## src/rtl/wide_to_narrow_serializer.sv

```systemverilog
// wide_to_narrow_serializer: captures a wide word on start and emits it as OUT_W chunks,
// advancing one chunk per downstream tx_done acknowledge.
module wide_to_narrow_serializer #(
    parameter int IN_W      = 64,
    parameter int OUT_W     = 8,
    parameter bit MSB_FIRST = 1'b1
) (
    input  logic             clk,
    input  logic             rst_n,
    input  logic [IN_W-1:0]  data_in,
    input  logic             start,
    input  logic             tx_done,
    input  logic             abort,
    output logic [OUT_W-1:0] data_out,
    output logic             tx_enable,
    output logic             busy,
    output logic             word_done
);
    localparam int NUM = IN_W / OUT_W;
    localparam int CW = $clog2(NUM);
    localparam logic [CW-1:0] LAST = CW'(NUM - 1);

    generate
        if (IN_W % OUT_W != 0 || NUM < 2) begin : g_bad_params
            $error("IN_W must be a multiple of OUT_W giving at least two chunks");
        end
    endgenerate

    typedef enum logic {IDLE, WAIT} state_t;

    state_t           state, state_n;
    logic [CW-1:0]    cnt, cnt_n;
    logic [IN_W-1:0]  cap, cap_n;
    logic [OUT_W-1:0] data_n;
    logic             txe_n, busy_n, done_n;

    function automatic logic [OUT_W-1:0] chunk(input logic [IN_W-1:0] w, input logic [CW-1:0] k);
        int sel;
        sel = MSB_FIRST ? NUM - 1 - int'(k) : int'(k);
        return w[sel*OUT_W +: OUT_W];
    endfunction

    // abort outranks everything; data_out is left holding whatever chunk was last shown
    always_comb begin
        state_n = state;
        cnt_n   = cnt;
        cap_n   = cap;
        data_n  = data_out;
        txe_n   = 1'b0;
        busy_n  = busy;
        done_n  = 1'b0;
        if (abort) begin
            state_n = IDLE;
            cnt_n   = '0;
            busy_n  = 1'b0;
        end else if (state == IDLE) begin
            if (start) begin
                state_n = WAIT;
                cap_n   = data_in;
                cnt_n   = '0;
                data_n  = chunk(data_in, '0);
                txe_n   = 1'b1;
                busy_n  = 1'b1;
            end
        end else if (tx_done) begin
            if (cnt == LAST) begin
                state_n = IDLE;
                busy_n  = 1'b0;
                done_n  = 1'b1;
            end else begin
                cnt_n  = cnt + 1'b1;
                data_n = chunk(cap, cnt + 1'b1);
                txe_n  = 1'b1;
            end
        end
    end

    always_ff @(posedge clk or negedge rst_n) begin
        if (!rst_n) begin
            state     <= IDLE;
            cnt       <= '0;
            cap       <= '0;
            data_out  <= '0;
            tx_enable <= 1'b0;
            busy      <= 1'b0;
            word_done <= 1'b0;
        end else begin
            state     <= state_n;
            cnt       <= cnt_n;
            cap       <= cap_n;
            data_out  <= data_n;
            tx_enable <= txe_n;
            busy      <= busy_n;
            word_done <= done_n;
        end
    end
endmodule

```

## config.mk

```make
export PLATFORM = ihp-sg13g2
export DESIGN_NAME = wide_to_narrow_serializer
export DESIGN_NICKNAME = d
export VERILOG_FILES = /design/src/rtl/wide_to_narrow_serializer.sv
export SDC_FILE = /design/constraint.sdc
export NUM_CORES = 1
export LEC_CHECK = 0
export BUFFER_PORTS_ARGS = -buffer_cell sg13g2_buf_1
export CAP_MARGIN = 20
export CORE_MARGIN = 30
export CORE_UTILIZATION = 45
export CTS_CLUSTER_SIZE = 8
export DETAILED_ROUTE_END_ITERATION = 8
export PLACE_DENSITY = 0.68
export SKIP_LAST_GASP = 1
export SYNTH_ARGS = -nofsm -noshare
export SYNTH_HDL_FRONTEND = slang
export SYNTH_SLANG_ARGS = --single-unit
```

## constraint.sdc

```tcl
create_clock -name clk -period 1.13 [get_ports clk]
set_input_delay 0.0565 -clock clk [delete_from_list [all_inputs] [get_ports clk]]
set_output_delay 0.0565 -clock clk [all_outputs]
set_load 0.02 [all_outputs]
```

==> summary.txt, run 1 <==
Run status
  – Run status: finished with violations
  – Failing checks: max-fanout violations

GRT
  – Busiest grt layer: Metal2
  – Via count of the first global-routing pass: 3,342
  – Wire length of the first global-routing pass: 23.3 mm
  – Routing usage on Metal4: 0.0131%
  – Total track usage: 6.18%
  – Number of antenna violations at the first check in global routing: 0
  – Metal2 Track Usage GR: 14.9%
  – Maximum number of pins on one net before global-route repair: 17
  – Global Route Metal3 Usage: 10.3%
  – Global route total overflow: 0

Power
  – Maximum ir drop on the vdd rail: 8.87 mV
  – Pwr dens: 793 nW/µm²
  – Leakage power total: 436 nW
  – Overall power consumption: 7.25 mW

Die
  – Effective utilization at floorplan: 46.3%
  – Floorplan die area: 33,900 µm²
  – Number of top-level pins: 80
  – Core Footprint: 15,000 µm²
  – Num rows: 32
  – Die height: 184 µm
  – Die W: 184 µm
  – Number of well taps: 0

Worst setup path
  – Count of cells along the worst register-to-register path: 5
  – Required arrival time at the worst endpoint: 1.32 ns
  – Sort of element at the end of the critical path: flop
  – Startpoint-to-endpoint class of the critical path: reg2reg
  – Capturing point of the worst reg2reg path: data_out[0]$_DFFE_PN0P_
  – Arrival time of data at the critical path endpoint: 1.26 ns
  – Worst Path Max Fanout: 8
  – Launching point of the worst reg2reg path: state$_DFF_PN0_
  – Startpoint Class: flop
  – Slack of the worst reg-to-reg path: 0.06 ns

Clocking
  – TritonCTS clock tree: built
  – Root cell of the clock tree: buf_4
  – Clock sinks: 79
  – H-tree level count: 4
  – Number of buffers on the longest clock path: 2
  – Clock latency reported for the late side of the worst-skew pair: 0.33 ns
  – Clk pin slew, worst setup/hold paths: 0.03 ns
  – Number of buffers added by the clock tree synthesis step: 17
  – Buffer count from post-CTS setup fixing: 0

Final layout
  – Area growth from synthesis to layout: 31.8%
  – Combined area of the multi-input logic cells: 2590 µm²
  – Sequential cell area in the final layout: 3870 µm²
  – Number of nets in the final layout: 583
  – Area of all placed cells without fillers: 9150 µm²
  – Final core area utilization: 61.1%
  – Filler Cell Count: 749
  – Finished Layout Cells: 513
  – Antenna diode count: 0
  – Fraction of layout cells with a size suffix above 1: 8.97%

Synthesis
  – Top area cells in the synthesized netlist: dfrbpq_1 56%, mux2_1 16%, mux4_1 3.8%, nand3_1 3.4%, a21oi_1 2.7%
  – Fraction of synthesized cell area taken by the top area cell type: 55.8%
  – Post-synthesis mux area share: 19.5%
  – Top FF cell, synth: dfrbpq_1
  – Largest family of logic cells by synthesized area: multiplexers
  – Share of synthesized area occupied by flip-flops and latches: 55.8%
  – Post-synthesis instance area: 6940 µm²
  – Mapped Avg Cell Area: 21.8 µm²
  – Most instantiated library cell after synthesis: dfrbpq_1
  – Most numerous cell types in the synthesized netlist: 79 x dfrbpq_1, 60 x mux2_1, 26 x nand3_1
  – Synth Instances: 319
  – Number of flip-flops and latches in the synthesized netlist: 79
  – Syn nets: 388
  – Biggest area consumer among synthesized cells: dfrbpq_1
  – Library cells used by synthesis: 23
  – Warning count from the yosys run: 1
  – XOR/XNOR share of the synthesized area: 0%
  – Area share of and/or/nand/nor cells after synthesis: 12.1%
  – Fraction of the mapped netlist area in compound gates: 5.59%

STA
  – Final period util: 95.0%
  – Post-route minimum period: 1.07 ns
  – Crit path setup slack, layout: 0.0569 ns
  – Maximum achievable frequency: 0.932 GHz
  – Pins over their slew limit: 0
  – Slew margin rel.: 89.0%
  – Final Hold Slack: 0.158 ns
  – Worst Clk Skew: 0.00204 ns
  – Hold violation total from the final report: 0
  – RSZ-0062 raised after global routing: yes
  – Setup Total Neg Slack: 0 ns
  – Endpoints failing setup: 0
  – Slew of the pin with the lowest slew margin: 0.277 ns
  – Max-fanout violation count: 1

Min path
  – Worst Hold Class: in2async

Placement
  – Placed Instance Area: 7640 µm²
  – Number of cells in the design after placement: 428
  – Port Buffer Count: 79
  – Global placer's final weighted congestion: 0.522
  – Total half-perimeter wirelength after legalization and detailed placement: 11.8 mm
  – Pre-CTS worst setup slack: -0.00283 ns

Drt
  – Remaining number of nets flagged by the antenna check after routing: 0
  – Vias after detailed routing: 2,981
  – First-iteration detailed-routing DRC count: 106
  – Remaining routing DRC violations: 0
  – Routed length per instance: 29.3 µm
  – DR pass1 iterations: 4
  – Detailed-route vias per instance: 5.81
  – Total Wirelength: 15.0 mm

Run
  – Number of maximum-capacitance violations: 0
==> cell families after synthesis <==
logic type      count (synthesis)
simple gates                   89
buf+inv                        46
flops                          79
mux                            67
compound gates                 38
==> power by group <==
| group | total [mW] | switching [mW] | internal (mW) |
|---|---|---|---|
| Clock | 1.77 | 0.698 | 1.07 |
| Sequential | 4.56 | 0.194 | 4.37 |
| Combinational | 0.923 | 0.359 | 0.564 |
| Total | 7.25 | 1.25 | 6.00 |
==> timing repair <==
action / in CTS / in global routing
hold endpoints to repair: 75 / 0
cloned: 0 / 0
pin swaps: 0 / 1
hold buffers: 67 / 0
setup endpoints to repair: 7 / 43
resized for setup: 2 / 3
==> how the worst max path moves through the flow <==
stage | from | end | cells past startpoint
after floorplan | cnt[1]$_DFFE_PN0P_ | data_out[1]$_DFFE_PN0P_ | 5
after global placement | cnt[1]$_DFFE_PN0P_ | data_out[6]$_DFFE_PN0P_ | 6
after detailed placement | cnt[1]$_DFFE_PN0P_ | data_out[7]$_DFFE_PN0P_ | 5
after CTS | start | cap[20]$_DFFE_PN0P_ | 7
after global routing | state$_DFF_PN0_ | data_out[3]$_DFFE_PN0P_ | 5
final | state$_DFF_PN0_ | data_out[0]$_DFFE_PN0P_ | 5
==> cell type report <==
| cell class | instances | share of cell area [%] |
|---|---|---|
| inverter | 21 | 1.33 |
| sequential | 79 | 42.3 |
| multi-input combinational | 194 | 28.3 |
| timing repair buffer | 201 | 23.7 |
| clock inverter | 1 | 0.0595 |
| clock buffer | 17 | 4.28 |
==> registers in the layout, indices dropped and copies added (netlist names) <==
register	flops
cap	64
data_out	8
cnt	3
busy	1
state	1
tx_enable	1
word_done	1
==> critical path, cell delays in order (launching register included) <==
cell	delay [ns]
dfrbpq_2	0.22
mux2_1	0.15
nand3_1	0.15
buf_1	0.13
buf_2	0.12
a221oi_1	0.17
==> per-layer routing <==
layer,part of all wire [%],wire length [µm]
Metal5,0,0
Metal4,1.2,181
Metal3,46,6980
Metal2,52,7860
==> cells in the final DEF (no fill, tap or decap), drive strengths merged <==
cell type,n
buf,151
dfrbpq,79
dlygate4sd3,67
mux2,60
nand3,26
inv,22
a21oi,21
nand2,17
and2,15
nor3,12
and4,9
o21ai,9
a221oi,8
mux4,7
nand4,4
nor2,3
nand3b,2
nor4,1
Note: power is estimated with default switching activity, not from simulation.
==> run 2, diff against run 1 <==
BUFFER_PORTS_ARGS = -buffer_cell sg13g2_buf_4   (was -buffer_cell sg13g2_buf_1)
==> run 2 against run 1 <==
  * The run still ends with max-fanout violations unresolved
  * Global-route usage is 0.26 points higher
  * Final area is 6.7% higher
  * Die area stayed put
  * Fmax is 0.94% higher
  * First-iteration DRC count is 20% lower
  * Count of clock-buffer cells in the layout stayed put
  * Register-to-register slack hardly changed
  * Power is 1.7% higher
  * Clock power hardly changed
  * Clock skew is 0.0016 ns higher
  * Combinational power is 13% higher
  * Sequential cell count stayed put
  * Largest cell class unchanged
  * Largest power group unchanged
  * Highest routed layer unchanged
==> summary.txt, run 2 (same netlist as run 1, synthesis figures left out) <==
Clocking
  – Clk pin slew, worst setup/hold paths: 0.03 ns (about the same)
  – Clock latency reported for the late side of the worst-skew pair: 0.33 ns (about the same)
  – Clock sinks: 79 (unchanged)
  – Root cell of the clock tree: buf_4
  – Number of buffers added by the clock tree synthesis step: 17 (unchanged)
  – TritonCTS clock tree: built
  – H-tree level count: 4 (unchanged)
  – Number of buffers on the longest clock path: 2 (unchanged)

GRT
  – Number of antenna violations at the first check in global routing: 0 (unchanged)
  – Total track usage: 6.44% (+0.26 points)
  – Maximum number of pins on one net before global-route repair: 17 (unchanged)
  – Wire length of the first global-routing pass: 24.2 mm (+4.1%)
  – Via count of the first global-routing pass: 3,412 (+2.1%)
  – Global route total overflow: 0 (unchanged)

Drt
  – Routed length per instance: 29.7 µm (+1.5%)
  – Remaining number of nets flagged by the antenna check after routing: 0 (unchanged)
  – Remaining routing DRC violations: 0 (unchanged)
  – Metal3 wire len: 7.17 mm (+2.8%)
  – Routed length on Metal2: 8.05 mm (+2.5%)
  – Detailed-route vias per instance: 5.84 (+0.44%)
  – Total Metal4 wirelength after detailed routing: 220 µm (+22%)
  – DR pass1 iterations: 4 (unchanged)
  – Vias after detailed routing: 3,035 (+1.8%)
  – First-iteration detailed-routing DRC count: 85 (-20%)
  – Total Wirelength: 15.4 mm (+2.8%)

Final layout
  – Number of nets in the final layout: 590 (+1.2%)
  – Area growth from synthesis to layout: 40.6%
  – Fraction of layout cells with a size suffix above 1: 24.6% (+16 points)
  – Largest register by flop count: cap
  – Largest registers ranked by flip-flop count: cap: 64 flops, data_out: 8 flops, cnt: 3 flops
  – Highest-count cells in the layout ignoring fill and taps: 84 x buf_4, 75 x dfrbpq_1, 69 x dlygate4sd3_1, 60 x mux2_1, 36 x buf_1
  – Max FFs per register: 64 (unchanged)
  – Most frequent standard cell in the layout excluding fill and tap cells: buf_4
  – Finished Layout Cells: 520 (+1.4%)
  – Antenna diode count: 0 (unchanged)
  – Final core area utilization: 65.2% (+4.1 points)
  – Filler Cell Count: 652 (-13%)

Power
  – Overall power consumption: 7.38 mW (+1.7%)
  – Maximum ir drop on the vdd rail: 9.66 mV (+8.9%)
  – Pwr dens: 756 nW/µm² (-4.7%)
  – Leakage power total: 426 nW (-2.2%)

Worst setup path
  – Worst Path Max Fanout: 6 (-2)
  – Startpoint Class: flop
  – Startpoint-to-endpoint class of the critical path: reg2reg
  – Launching point of the worst reg2reg path: cnt[1]$_DFFE_PN0P_
  – Number of buffer and inverter stages on the critical path: 2 (unchanged)
  – Arrival time of data at the critical path endpoint: 1.26 ns (about the same)
  – Largest stage delay, worst path: 0.22 ns (about the same)
  – Required arrival time at the worst endpoint: 1.32 ns (about the same)
  – Sort of element at the end of the critical path: flop
  – Most numerous cell on the critical path: buf_1
  – Cell-by-cell trace of the critical path: buf_1, buf_1, and2_1, a21oi_1, mux4_1, a221oi_1
  – Count of cells along the worst register-to-register path: 6 (+1)
  – Timing startpoint of the critical path: cnt[1]$_DFFE_PN0P_
  – CP max stage cell: dfrbpq_2
  – Path length in cells of the critical path: 6 (+1)
  – Dominant delay contributor by cell family on the critical path: flip-flops

Min path
  – Number of cells on the worst hold path: 4
  – Startpoint of the lowest-slack hold path: tx_done
  – Worst Hold Class: in2reg

STA
  – Max-fanout violation count: 1 (unchanged)
  – Worst Clk Skew: 0.00360 ns (+0.00156 ns)
  – Post-route minimum period: 1.06 ns (-0.00999 ns)
  – Final Hold Slack: 0.0465 ns (-0.111 ns)
  – RSZ-0062 raised after global routing: yes
  – Setup Total Neg Slack: 0 ns (unchanged)
  – Hold violation total from the final report: 0 (unchanged)
  – Maximum achievable frequency: 0.941 GHz (+0.94%)
  – Final period util: 94.1% (-0.88 points)
  – Slew of the pin with the lowest slew margin: 0.217 ns (-0.0602 ns)
  – Endpoints failing setup: 0 (unchanged)
  – Slew margin rel.: 91.4% (+2.4 points)
  – Pins over their slew limit: 0 (unchanged)

Placement
  – Number of cells in the design after placement: 431 (+0.70%)
  – Port Buffer Count: 79 (unchanged)
  – Total half-perimeter wirelength after legalization and detailed placement: 12.2 mm (+3.1%)
  – Global placer's final weighted congestion: 0.517 (-1.1%)

Die
  – Num rows: 32 (unchanged)
  – Number of top-level pins: 80 (unchanged)
  – Die W: 184 µm (unchanged)
  – Die height: 184 µm (unchanged)
  – Number of well taps: 0 (unchanged)
  – Floorplan die area: 33,900 µm² (unchanged)
  – Core Footprint: 15,000 µm² (unchanged)
  – Effective utilization at floorplan: 46.3% (unchanged)

Run status
  – Failing checks: max-fanout violations
  – Run status: finished with violations

Run
  – Number of maximum-capacitance violations: 0 (unchanged)
## run 2: final timing paths
path	to	slack, ns
setup / recovery	data_out[3]$_DFFE_PN0P_	0.07
min in group asynchronous	cap[6]$_DFFE_PN0P_	0.31
hold reg to reg	cap[61]$_DFFE_PN0P_	0.30
max in group asynchronous	cap[55]$_DFFE_PN0P_	0.37
setup reg to reg	data_out[3]$_DFFE_PN0P_	0.07
hold / removal	cnt[0]$_DFFE_PN0P_	0.05
## run 2: tightest hold or removal path: cells and delay by family
kind	cells	cell delay [ns]
simple gates	3	0.19
buf+inv	1	0.06
## run 2: per-layer routing
| metal | up-vias | share of wire, % | track usage (%) |
|---|---|---|---|
| Metal4 | 0 | 1.4 | 0.0783 |
| Metal1 | 1613 | - | - |
| Metal5 | - | 0 | 0 |
| Metal3 | 36 | 46 | 10.9 |
| Metal2 | 1386 | 52 | 15.3 |
## run 2: timing repair
item / in CTS / in global routing
hold buffers: 69 / 0
endpoints found under the setup margin: 28 / 21
gates resized for setup: 4 / 8
hold endpoints to repair: 81 / 0
setup buffers: 0 / 2
pin swaps: 0 / 3
## run 2: where the power goes
part / internal (mW) / total [mW] / switching (mW)
registers: 4.37 / 4.59 / 0.217
clock network: 1.07 / 1.75 / 0.684
logic: 0.679 / 1.04 / 0.357
total: 6.12 / 7.38 / 1.26
## run 2: stage by stage
stage	instance area (µm²)	setup slack, ns
final	9760	0.0669
after global routing	9760	-0.00380
after CTS	9730	-0.00244
after floorplan	6940	0.204
after detailed placement	8190	-0.140
after global placement	8170	0.00364
## run 2: final cells by class
type | instances | area, µm² | area share [%]
flip-flops and latches | 79 | 3880 | 39.7
clock inverters | 1 | 5.44 | 0.0558
clock buffers | 17 | 392 | 4.01
inverters | 21 | 122 | 1.25
repair buffers | 208 | 2770 | 28.4
multi-input cells | 194 | 2590 | 26.5
==> run 3, diff against run 2 <==
ABC_AREA = 1   (was unset)
CTS_CLUSTER_DIAMETER = 200   (was unset)
==> run 3 against run 2 <==
  * The flow still finishes with violations (max-fanout violations)
  * Sequential power grew 2%
  * Critical endpoint is now cap[5]$_DFFE_PN0P_
  * Combinational power grew 17%
  * Largest power group unchanged
  * Sequential share of layout area shrank 0.27 points
  * Area after synthesis shrank 0.29%
  * Highest routed layer unchanged
  * Critical path type unchanged
  * Non-clock buffer count shrank 13
  * Cell count grew 6.9%
  * First-iteration DRC count grew 48%
  * Critical path depth shrank 1
==> summary.txt, run 3 <==
Run status
  – Run status: finished with violations
  – Failing checks: max-fanout violations

Synthesis
  – Fraction of synthesized cell area taken by the top area cell type: 55.9% (+0.16 points)
  – Number of flip-flops and latches in the synthesized netlist: 79 (unchanged)
  – Library cells used by synthesis: 21 (-8.7%)
  – Warning count from the yosys run: 1 (unchanged)
  – Mapped Avg Cell Area: 19.1 µm² (-12%)
  – Most instantiated library cell after synthesis: dfrbpq_1
  – Share of synthesized area occupied by flip-flops and latches: 55.9% (+0.16 points)
  – Top area cells in the synthesized netlist: dfrbpq_1 56%, mux2_1 16%, nand2_1 8.0%, nand3_1 5.1%, a21oi_2 3.4%
  – Biggest area consumer among synthesized cells: dfrbpq_1
  – Post-synthesis instance area: 6920 µm² (-0.29%)
  – Synth Instances: 362 (+13%)
  – Top FF cell, synth: dfrbpq_1
  – Most numerous cell types in the synthesized netlist: 79 x dfrbpq_1, 76 x nand2_1, 62 x mux2_1
  – Syn nets: 431 (+11%)

Final layout
  – Fraction of layout cells with a size suffix above 1: 25.9% (+1.3 points)
  – Antenna diode count: 0 (unchanged)
  – Max FFs per register: 64 (unchanged)
  – Largest registers ranked by flip-flop count: cap: 64 flops, data_out: 8 flops, cnt: 3 flops
  – Area growth from synthesis to layout: 41.9%
  – Highest-count cells in the layout ignoring fill and taps: 86 x buf_4, 77 x dfrbpq_1, 76 x nand2_1, 67 x dlygate4sd3_1, 62 x mux2_1
  – Number of nets in the final layout: 626 (+6.1%)
  – Finished Layout Cells: 556 (+6.9%)
  – Area of all placed cells without fillers: 9820 µm² (+0.59%)
  – Most frequent standard cell in the layout excluding fill and tap cells: buf_4
  – Largest register by flop count: cap

Placement
  – Pre-CTS worst setup slack: -0.0232 ns (+0.117 ns)
  – Port Buffer Count: 79 (unchanged)
  – Global placer's final weighted congestion: 0.521 (+0.85%)
  – Placed Instance Area: 8290 µm² (+1.3%)
  – Total half-perimeter wirelength after legalization and detailed placement: 11.7 mm (-3.5%)
  – Number of cells in the design after placement: 471 (+9.3%)

Worst setup path
  – Capturing point of the worst reg2reg path: cap[5]$_DFFE_PN0P_
  – Worst Path Max Fanout: 8 (+2)
  – Critical path endpoint: cap[5]$_DFFE_PN0P_
  – Timing startpoint of the critical path: state$_DFF_PN0_
  – Count of cells along the worst register-to-register path: 5 (-1)
  – Required arrival time at the worst endpoint: 1.34 ns (+0.02 ns)
  – Startpoint-to-endpoint class of the critical path: reg2reg
  – Arrival time of data at the critical path endpoint: 1.26 ns (about the same)
  – Sort of element at the end of the critical path: flop
  – Launching point of the worst reg2reg path: state$_DFF_PN0_
  – Startpoint Class: flop
  – Slack of the worst reg-to-reg path: 0.08 ns (about the same)

GRT
  – Number of antenna violations at the first check in global routing: 0 (unchanged)
  – Wire length of the first global-routing pass: 23.9 mm (-1.4%)
  – Total track usage: 6.42% (-0.021 points)
  – Global route total overflow: 0 (unchanged)
  – Maximum number of pins on one net before global-route repair: 17 (unchanged)
  – Via count of the first global-routing pass: 3,468 (+1.6%)

Die
  – Effective utilization at floorplan: 46.4% (+0.047 points)
  – Core Footprint: 14,900 µm² (-0.39%)
  – Number of top-level pins: 80 (unchanged)
  – Number of well taps: 0 (unchanged)
  – Floorplan die area: 33,900 µm² (-0.20%)
  – Die height: 184 µm (about the same)
  – Num rows: 32 (unchanged)
  – Die W: 184 µm (about the same)

Clocking
  – TritonCTS clock tree: built
  – Root cell of the clock tree: buf_4
  – H-tree level count: 4 (unchanged)
  – Clock latency reported for the late side of the worst-skew pair: 0.33 ns (about the same)
  – Clk pin slew, worst setup/hold paths: 0.04 ns (about the same)
  – Number of buffers added by the clock tree synthesis step: 17 (unchanged)
  – Clock sinks: 79 (unchanged)
  – Number of buffers on the longest clock path: 2 (unchanged)

STA
  – Pins over their slew limit: 0 (unchanged)
  – Final period util: 93.2% (-0.93 points)
  – Endpoints failing setup: 0 (unchanged)
  – RSZ-0062 raised after global routing: no
  – Maximum achievable frequency: 0.950 GHz (+0.99%)
  – Hold violation total from the final report: 0 (unchanged)
  – Max-fanout violation count: 1 (unchanged)
  – Post-route minimum period: 1.05 ns (-0.0105 ns)
  – Slew of the pin with the lowest slew margin: 0.235 ns (+0.0187 ns)
  – Worst Clk Skew: 0.00473 ns (+0.00114 ns)
  – Crit path setup slack, layout: 0.0773 ns (+0.0105 ns)
  – Slew margin rel.: 90.6% (-0.75 points)

Drt
  – Total Wirelength: 15.4 mm (-0.28%)
  – Routed length per instance: 27.7 µm (-6.7%)
  – DR pass1 iterations: 4 (unchanged)
  – Detailed-route vias per instance: 5.67 (-2.8%)
  – First-iteration detailed-routing DRC count: 126 (+48%)
  – Remaining number of nets flagged by the antenna check after routing: 0 (unchanged)
  – Vias after detailed routing: 3,153 (+3.9%)
  – Remaining routing DRC violations: 0 (unchanged)

Min path
  – Worst Hold Class: in2reg

Power
  – Leakage power total: 404 nW (-5.2%)
  – Maximum ir drop on the vdd rail: 9.08 mV (-6.0%)
  – Pwr dens: 783 nW/µm² (+3.5%)

Run
  – Number of maximum-capacitance violations: 0 (unchanged)
-- run 3: cell types whose count changed in the layout (fill, tap and decap cells not counted), moves of 9 or more --
cell	change
buf_1	-10
nor2b_1	+14
and2_1	-15
nand2_1	+59
and4_1	-9
a21oi_2	+16
a21oi_1	-14
nor2_1	+21
nor3_1	-9
nand3_1	+13
-- run 3: worst min-delay path by stage --
| stage | start | to | cells after the start |
|---|---|---|---|
| 2_1_floorplan | rst_n | busy$_DFFE_PN0P_ | 0 |
| 3_3_place_gp | tx_done | word_done$_DFF_PN0_ | 3 |
| 3_5_place_dp | tx_done | word_done$_DFF_PN0_ | 3 |
| 4_1_cts | start | cnt[0]$_DFFE_PN0P_ | 4 |
| 5_1_grt | start | cnt[2]$_DFFE_PN0P_ | 4 |
| 6_report | start | cnt[0]$_DFFE_PN0P_ | 4 |
-- run 3: cells by family (layout without fill, tap and decap cells) --
| group | Yosys count | after routing | share of synthesized area, % |
|---|---|---|---|
| AND/OR/NAND/NOR | 159 | 159 | 18.3 |
| flip-flops | 79 | 79 | 55.9 |
| multiplexers | 62 | 62 | 16.3 |
| buffers and inverters | 32 | 226 | 4.22 |
| AO/OA/AOI/OAI | 30 | 30 | 5.27 |
-- run 3: stage by stage --
stage / TNS (ns) / hold slack (ns) / utilization, % / power (mW)
final: 0 / 0.0485 / 65.8 / 7.69
after global routing: 0 / 0.0187 / 65.8 / 7.97
after CTS: 0 / 0.0263 / 65.6 / 7.71
after detailed placement: -0.0525 / 0.242 / 55.6 / 5.79
after global placement: 0 / 0.235 / 55.6 / 5.77
after floorplan: 0 / 0.154 / - / 5.28
-- run 3: per-layer routing --
layer	wire length (µm)	up-vias	track usage, %	share of wire [%]
Metal4	417	0	0	2.7
Metal2	8810	1411	17.1	57
Metal3	6170	78	9.42	40
Metal1	-	1664	-	-
Metal5	0	-	0	0
-- run 3: where the power goes --
part	internal, mW	switching, mW
Sequential	4.47	0.214
Clock	1.07	0.714
Combinational	0.736	0.483
-- run 3: cell type report --
cell class	instances	area, µm²
repair buffers	195	2700
multi-input cells	251	2760
inverters	13	85.3
clock buffers	17	392
flip-flops and latches	79	3870
fillers	729	5100
clock inverters	1	5.44
-- run 3: timing repair --
item,in CTS,in global routing
setup buffers,0,0
setup endpoints to repair,4,8
hold buffers,67,0
resized for setup,2,10
endpoints found under the hold margin,77,0
pin swaps,0,3
-- run 3: worst max-delay path, stage by stage, from the launching register on --
cell and delay, ns:
dfrbpq_1 0.19, nor2_1 0.10, nand2_1 0.17, buf_4 0.15, buf_2 0.14, mux2_1 0.17
